--- config.mk ---
export PLATFORM = asap7
export DESIGN_NAME = johnson_decode
export DESIGN_NICKNAME = d
export VERILOG_FILES = /design/src/rtl/johnson_pkg.sv /design/src/rtl/johnson_decode.sv
export SDC_FILE = /design/constraint.sdc
export NUM_CORES = 1
export LEC_CHECK = 0
export CORE_AREA = 1 1 5.1 5.3
export CORNER = BC
export DETAILED_ROUTE_END_ITERATION = 12
export DIE_AREA = 0 0 6.1 6.3
export DONT_BUFFER_PORTS = 1
export SYNTH_ARGS = -nofsm -noshare
export SYNTH_HDL_FRONTEND = slang
export SYNTH_SLANG_ARGS = --single-unit
export TNS_END_PERCENT = 100
--- constraint.sdc ---
# times in ps, capacitances in fF
create_clock -name vclk -period 80
set_clock_uncertainty 10 [all_clocks]
set_input_delay 12 -clock vclk [all_inputs]
set_output_delay 12 -clock vclk [all_outputs]
set_load 2 [all_outputs]
--- src/rtl/johnson_pkg.sv ---
// rtl/johnson_pkg.sv - shared Johnson-code state encoding and legality/index helpers
package johnson_pkg;

  typedef enum logic [1:0] {
    ST_HUNT   = 2'd0,
    ST_TRACK  = 2'd1,
    ST_LOCKED = 2'd2
  } state_t;

  // Legal codes are a run of ones anchored at the MSB or at the LSB (covers all-0 and all-1).
  function automatic logic johnson_is_legal(input logic [31:0] code, input int width);
    logic [32:0] lsb_run;
    logic [32:0] msb_run;
    logic [32:0] c;
    logic        ok;
    ok = 1'b0;
    c  = {1'b0, code};
    for (int k = 0; k <= width; k++) begin
      lsb_run = (33'd1 << k) - 33'd1;
      msb_run = lsb_run << (width - k);
      if ((c == lsb_run) || (c == msb_run)) ok = 1'b1;
    end
    return ok;
  endfunction

  function automatic int johnson_index(input logic [31:0] code, input int width);
    int pop;
    pop = 0;
    for (int b = 0; b < width; b++) pop += int'({31'b0, code[b]});
    if (code[width-1] || (code == 32'd0)) return pop;
    return 2 * width - pop;
  endfunction

endpackage

--- src/rtl/johnson_decode.sv ---
// rtl/johnson_decode.sv - combinational Johnson code to {legal, phase index} decoder
module johnson_decode
  import johnson_pkg::*;
#(
  parameter int WIDTH = 4
) (
  input  logic [WIDTH-1:0]          i_code,
  output logic                      o_legal,
  output logic [$clog2(2*WIDTH)-1:0] o_idx
);

  localparam int IW = $clog2(2*WIDTH);

  logic [31:0] w_code_ext;

  assign w_code_ext = {{(32-WIDTH){1'b0}}, i_code};
  assign o_legal    = johnson_is_legal(w_code_ext, WIDTH);
  assign o_idx      = IW'(johnson_index(w_code_ext, WIDTH));

endmodule

==> results of run 1 <==
[per-layer routing]
| metal | up-vias | track usage | share of wire |
|---|---|---|---|
| M7 | - | 0 | 0 |
| M6 | 0 | 0 | 0 |
| M5 | 0 | 0.00871 | 0.15 |
| M4 | 5 | 0.00573 | 0.12 |
| M3 | 11 | 0.0171 | 0.42 |
| M2 | 65 | 0.0193 | 0.24 |
| M1 | 56 | - | - |
[cell type report]
class,instances,area share
Timing Repair Buffer,3,0.0947
Inverter,3,0.0474
Tap cell,30,0.316
Multi-Input combinational cell,12,0.542
[what timing repair did]
item | CTS | global route
cloned | 0 | 0
endpoints found under the setup margin | 4 | 4
pin swaps | 1 | 0
[power by group through the flow]
| stage | sequential (mW) | clock (mW) | combinational, mW |
|---|---|---|---|
| 2_1_floorplan | 0 | 0 | 0.0344 |
| 3_3_place_gp | 0 | 0 | 0.0405 |
| 3_5_place_dp | 0 | 0 | 0.0406 |
| 4_1_cts | 0 | 0 | 0.0407 |
| 5_1_grt | 0 | 0 | 0.0419 |
| 6_report | 0 | 0 | 0.0402 |
[cell usage in the layout (no fill, tap or decap)]
cell type | synthesis | routed
XOR2x2 | 1 | 1
OR3x4 | 1 | 1
OA21x2 | 1 | 1
NAND2x1 | 2 | 2
INVx1 | 3 | 3
AOI22x1 | 1 | 1
OA211x2 | 2 | 2
NOR2x2 | 1 | 1
BUFx3 | 0 | 3
OR2x2 | 1 | 1
XNOR2x2 | 2 | 2
[metrics by stage]
stage	util	instances	power, mW
detailed placement	0.169	48	0.0406
global route	0.169	48	0.0419
floorplan	-	15	0.0344
CTS	0.169	48	0.0407
global placement	0.169	48	0.0405
finish	0.169	48	0.0402
[logic make-up (layout without fill, tap and decap cells)]
logic type,after synthesis,count (layout),share of synthesized area
AO/OA/AOI/OAI,4,4,0.295
AND/OR/NAND/NOR,5,5,0.330
buffers and inverters,3,6,0.0804
XOR/XNOR,3,3,0.295
[worst max-delay path, cell delays in order]
cell and delay [ps]:
OR2x2 15, OA211x2 28, NOR2x2 9
[worst paths after layout]
kind,endpoint,cells past startpoint
worst min-delay path,o_idx[2],1
worst max-delay path,o_legal,3
==> flow_metrics.py, run 1 <==
metrics = {
    "sta": {
        "setup_tns_ps": -13.0,
        "whs_ps": 22.6,
        "setup_viol": 4,
        "fin_crit_ps": 87.1,
        "fmax_ghz": 11.5,
        "worstMarginPinSlew_ps": 21.4,
        "finalMaxSlewViolations": 0,
        "rsz0062_at_grt": "true",
        "timing.final.crit_share": 1.09,
        "slew_headroom": 0.933,
        "hold_violations": 0,
        "setup_slack_ps": -7.07,
    },
    "floorplan": {
        "die_w_um": 6.10,
        "num_io_pins": 8,
        "start_util": 0.0996,
        "num_rows": 15,
        "coreArea_sq_um": 16.4,
        "dieArea_sq_um": 38.4,
        "die_h_um": 6.30,
    },
    "place": {
        "place_area_sq_um": 2.77,
        "globalplace.congestion": 0.457,
        "pre_cts_slack_ps": -7.37,
        "portBuffers": 0,
    },
    "yosys": {
        "synth_warnings": 1,
        "synth.top_cell.area_share": 0.196,
        "synth_area_sq_um": 1.63,
        "synth_largest_area_cell": "XNOR2x2",
        "avgSynthCellArea_sq_um": 0.109,
        "yosys-top-cells-area": "XNOR2x2 (20%), OA211x2 (14%), NAND2x1 (11%)",
        "synthTopCellsByCount": "INVx1 (3), NAND2x1 (2), OA211x2 (2), XNOR2x2 (2)",
        "synthCells": 15,
        "synth-seq-area-share": 0,
        "ys_types": 10,
        "syn_nets": 19,
        "yosysMostFrequentCell": "INVx1",
    },
    "hold_path": {
        "worstHoldStart": "i_code[3]",
        "hold_class": "primary input to output pin",
    },
    "route": {
        "m4WireLength_um": 4,
        "wl_per_cell_um": 0.688,
        "ant_nets": 0,
        "m3WireLength_um": 14,
        "vias": 137,
        "drt_iter0_markers": 0,
        "via_per_inst": 2.85,
        "routed_wl_um": 33,
        "first_pass_iters": 1,
        "drc_errors": 0,
        "m2_length_um": 8,
    },
    "status": {
        "status": "complete, but fails checks",
        "violations": "setup timing",
    },
    "power_and_ir_drop": {
        "switching_share": 0.405,
        "p_sw_mw": 0.0163,
        "internal-power_mw": 0.0239,
        "seqPwrFrac": 0,
        "cellPowerDensity_nw_per_um2": 14500,
        "irDropWorstVdd_uv": 1420,
        "p_clk_frac": 0,
        "p_leak_nw": 1.62,
        "pwr-share-comb": 1.000,
    },
    "cells_and_area": {
        "design.seq.count": 0,
        "postLayoutCellArea_sq_um": 2.77,
        "fill_cells": 78,
        "final-seq-area_sq_um": 0,
        "fin_nets": 24,
        "clock_buffers": 0,
        "multi_input_area_sq_um": 1.50,
        "synthToLayoutAreaGrowth_pct": 69.6,
        "drive_gt1_frac": 0.667,
        "antenna_cells": 0,
    },
    "worst_setup_path": {
        "critPathKind": "primary input to output pin",
        "worst_setup_path_end_kind": "output pin",
        "cp_max_fo": 4,
        "cp-startpoint": "i_code[1]",
        "cp-start-kind": "primary input",
        "cp.arrival_ps": 65,
        "required_ps": 58,
    },
    "global_routing": {
        "grt_pass1_wl_um": 52,
        "gr-total-overflow": 0,
        "grt_start_max_net_pins": 7,
        "grt_usage": 0.0102,
        "grt_pass1_vias": 119,
    },
    "clock_tree": {
        "ctsResizeCount": 0,
        "cts_setup_buffers": 0,
        "hold_buffers": 0,
    },
    "job": {
        "maxCapViolCount": 0,
    },
}
(Power assumes the default switching activity.)
==> inputs of run 2 (changes only) <==
- GPL_ROUTABILITY_DRIVEN: unset -> 0
- TNS_END_PERCENT: 100 -> 5
- clock period: 80 -> 100 ps (I/O delays scaled with it)
==> run 2 against run 1 <==
  * Largest power group unchanged
  * Setup slack improved by 13 ps
  * Routed wire length did not move
  * Utilization fell by 1.6 points
  * The run now ends clean
  * Critical path depth did not move
==> flow_metrics.py, run 2 (synthesis results as in run 1) <==
metrics = {
    "status": {
        "status": "completed",
    },
    "worst_setup_path": {
        "cp_max_fo": 4,
        "cpPeakStageDelay_ps": 28,
        "cp-start-kind": "primary input",
        "required_ps": 75,
        "critPathKind": "primary input to output pin",
        "critPathSlowestCell": "OA211x2",
        "path_cells": "OR2x2, OA211x2, NOR2x2",
        "cp.arrival_ps": 69,
        "worst_setup_path_end_kind": "output pin",
    },
    "floorplan": {
        "die_h_um": 6.30,
        "die_w_um": 6.10,
        "start_util": 0.0996,
        "num_rows": 15,
        "coreArea_sq_um": 16.4,
        "num_io_pins": 8,
        "dieArea_sq_um": 38.4,
    },
    "hold_path": {
        "hold_class": "primary input to output pin",
    },
    "sta": {
        "slew_headroom": 0.934,
        "setup_tns_ps": 0,
        "hold_violations": 0,
        "fmax_ghz": 10.6,
        "fin_crit_ps": 94.4,
        "worstMarginPinSlew_ps": 21.1,
        "finalMaxSlewViolations": 0,
        "timing.final.crit_share": 0.944,
        "setup_viol": 0,
        "rsz0062_at_grt": "false",
    },
    "cells_and_area": {
        "postLayoutCellArea_sq_um": 2.51,
        "final_cell_mix": "INVx1 (3), XNOR2x2 (2), NAND2x1 (2), OA211x2 (2)",
        "final-seq-area_sq_um": 0,
        "multi_input_area_sq_um": 1.50,
        "fin_nets": 21,
        "fill_cells": 79,
        "drive_gt1_frac": 0.600,
        "final_cells": 45,
        "clock_buffers": 0,
        "design.seq.count": 0,
        "final_common_cell": "INVx1",
        "antenna_cells": 0,
        "synthToLayoutAreaGrowth_pct": 53.6,
    },
    "route": {
        "routed_wl_um": 33,
        "wl_per_cell_um": 0.733,
        "drc_errors": 0,
        "via_per_inst": 3.16,
        "ant_nets": 0,
        "vias": 142,
        "first_pass_iters": 1,
        "drt_iter0_markers": 0,
    },
    "global_routing": {
        "grt_pass1_vias": 126,
        "grt_start_max_net_pins": 7,
        "grt_pass1_wl_um": 53,
        "gr-total-overflow": 0,
        "grt_usage": 0.00999,
    },
    "clock_tree": {
        "hold_buffers": 0,
        "ctsResizeCount": 0,
        "cts_setup_buffers": 0,
    },
    "place": {
        "place_area_sq_um": 2.51,
        "dpl.cell_count": 45,
        "portBuffers": 0,
    },
    "power_and_ir_drop": {
        "p_leak_nw": 1.36,
        "cellPowerDensity_nw_per_um2": 11400,
        "irDropWorstVdd_uv": 1790,
    },
    "job": {
        "maxCapViolCount": 0,
    },
}
run 2: critical path, delay by kind of cell:
| family | cells | cell delay (ps) |
|---|---|---|
| compound gates | 1 | 28 |
| simple gates | 2 | 25 |
run 2: metrics by stage:
step                      hold slack (ps)   util  setup WS [ps]  total power [mW]
after global placement               28.6  0.153           5.31            0.0288
after CTS                            28.6  0.153           5.50            0.0289
after global routing                 29.1  0.153           3.49            0.0297
final                                28.2  0.153           5.56            0.0286
after detailed placement             28.6  0.153           5.50            0.0288
after floorplan                      27.2      -           7.35            0.0275
run 2: area by class of cell:
cell class | count | area share
multi-input cells | 12 | 0.599
well taps | 30 | 0.349
inverters | 3 | 0.0523
run 2: path summary, 6_finish.rpt:
path | startpoint | end | slack (ps) | cells past startpoint
setup / recovery | i_code[1] | o_legal | 6 | 3
hold / removal | i_code[3] | o_idx[2] | 28 | 1
run 2: routing by layer:
metal  up-vias  routed length, um  global-route usage
M7           -                  0                   0
M6           0                  0                   0
M5           0                  6              0.0109
M4           5                  3             0.00115
M3          11                 12              0.0155
M2          76                 10              0.0224
M1          50                  -                   -
run 2: power breakdown:
group / switching, mW / internal, mW
logic: 0.0123 / 0.0163
registers: 0 / 0
clock network: 0 / 0
==> inputs of run 3 (changes only) <==
- CELL_PAD_IN_SITES_DETAIL_PLACEMENT: unset -> 1
- CELL_PAD_IN_SITES_GLOBAL_PLACEMENT: unset -> 1
- PLACE_DENSITY_LB_ADDON: unset -> 0.15
==> run 3 against run 2 <==
  * Count of clock-buffer cells in the layout unchanged
  * Routed wire length up 9.1%
  * Setup slack about the same
  * Combinational power up 4%
  * Maximum frequency about the same
  * Sequential share of layout area unchanged
  * Critical path type unchanged
  * Power up 4.3%
  * Utilization up 0.53 points
==> flow_metrics.py, run 3 (synthesis results as in run 1) <==
metrics = {
    "power_and_ir_drop": {
        "p_sw_mw": 0.0126,
        "p_leak_nw": 1.43,
        "pwr-share-comb": 1.000,
        "cellPowerDensity_nw_per_um2": 11500,
        "finalPower_mw": 0.0298,
        "internal-power_mw": 0.0172,
        "seqPwrFrac": 0,
        "irDropWorstVdd_uv": 932,
        "switching_share": 0.422,
        "p_clk_frac": 0,
    },
    "route": {
        "drt_iter0_markers": 13,
        "via_per_inst": 2.76,
        "wl_per_cell_um": 0.783,
        "vias": 127,
        "routed_wl_um": 36,
        "ant_nets": 0,
        "drc_errors": 0,
        "first_pass_iters": 2,
    },
    "global_routing": {
        "grt_pass1_vias": 139,
        "grt_pass1_wl_um": 58,
        "grt_usage": 0.0117,
        "grt_start_max_net_pins": 7,
        "gr-total-overflow": 0,
    },
    "worst_setup_path": {
        "worst_setup_path_end_kind": "output pin",
        "cp-startpoint": "i_code[1]",
        "path_buf_inv": 0,
        "cpPeakStageDelay_ps": 28,
        "path_cells": "OR2x2, OA211x2, NOR2x2",
        "cp.arrival_ps": 69,
        "crit_cells": 3,
        "required_ps": 75,
        "critPathTopFamily": "compound AO/OA/AOI/OAI gates",
        "critPathKind": "primary input to output pin",
        "crit_end": "o_legal",
        "cp_max_fo": 4,
        "critPathSlowestCell": "OA211x2",
        "cp-start-kind": "primary input",
    },
    "floorplan": {
        "coreArea_sq_um": 16.4,
        "die_h_um": 6.30,
        "num_io_pins": 8,
        "dieArea_sq_um": 38.4,
        "start_util": 0.0996,
        "die_w_um": 6.10,
        "num_rows": 15,
    },
    "cells_and_area": {
        "drive_gt1_frac": 0.625,
        "final_common_cell": "INVx1",
        "final_cells": 46,
        "fin_nets": 22,
        "clock_buffers": 0,
        "antenna_cells": 0,
        "final_cell_mix": "INVx1 (3), XNOR2x2 (2), NAND2x1 (2), OA211x2 (2)",
        "design.seq.count": 0,
        "synthToLayoutAreaGrowth_pct": 58.9,
        "final-seq-area_sq_um": 0,
    },
    "sta": {
        "setup_tns_ps": 0,
        "fmax_ghz": 10.6,
        "finalMaxSlewViolations": 0,
        "rsz0062_at_grt": "false",
        "fin_crit_ps": 94.5,
        "hold_violations": 0,
        "timing.final.crit_share": 0.945,
        "slew_headroom": 0.935,
        "worstMarginPinSlew_ps": 20.8,
        "setup_viol": 0,
    },
    "status": {
        "status": "completed",
    },
    "hold_path": {
        "hold_class": "primary input to output pin",
    },
    "clock_tree": {
        "cts_setup_buffers": 0,
        "ctsResizeCount": 0,
        "hold_buffers": 0,
    },
    "place": {
        "portBuffers": 0,
        "place_hpwl_um": 35.3,
        "dpl.cell_count": 46,
    },
    "job": {
        "maxCapViolCount": 0,
    },
}
-- run 3: cell types whose count changed in the layout (fill, tap and decap cells not counted), sizes merged --
cell	before	now
BUF	0	1
-- run 3: power groups by stage --
| stage | clock, mW | combinational [mW] | sequential (mW) |
|---|---|---|---|
| after detailed placement | 0 | 0.0302 | 0 |
| final | 0 | 0.0298 | 0 |
| after global placement | 0 | 0.0304 | 0 |
| after global routing | 0 | 0.0311 | 0 |
| after floorplan | 0 | 0.0275 | 0 |
| after CTS | 0 | 0.0304 | 0 |
-- run 3: area by class of cell --
class / count / area, sq um
Tap cell: 30 / 0.875
Fill cell: 88 / 13.8
Multi-Input combinational cell: 12 / 1.50
Inverter: 3 / 0.131
Timing Repair Buffer: 1 / 0.0875
-- run 3: metrics by stage --
| step | worst slack, ps | area [sq um] | utilization | hold slack, ps |
|---|---|---|---|---|
| floorplan | 7.35 | 1.63 | - | 27.2 |
| global placement | 5.05 | 2.60 | 0.158 | 29.0 |
| detailed placement | 5.36 | 2.60 | 0.158 | 28.9 |
| CTS | 5.32 | 2.60 | 0.158 | 29.0 |
| global route | 4.32 | 2.60 | 0.158 | 29.1 |
| finish | 5.53 | 2.60 | 0.158 | 28.2 |
-- run 3: metal layers --
| metal | GRT usage | wire [um] | vias up |
|---|---|---|---|
| M1 | - | - | 52 |
| M2 | 0.0193 | 10 | 64 |
| M3 | 0.0195 | 14 | 9 |
| M4 | 0.0183 | 10 | 2 |
| M5 | 0.00218 | 1 | 0 |
| M6 | 0 | 0 | 0 |
| M7 | 0 | 0 | - |
-- run 3: how the worst min path moves through the flow --
stage / cells after the start / startpoint / endpoint / slack, ps
finish: 1 / i_code[3] / o_idx[2] / 28
CTS: 1 / i_code[3] / o_idx[2] / 29
global route: 1 / i_code[3] / o_idx[2] / 29
floorplan: 1 / i_code[3] / o_idx[2] / 27
detailed placement: 1 / i_code[3] / o_idx[2] / 29
global placement: 1 / i_code[3] / o_idx[2] / 29
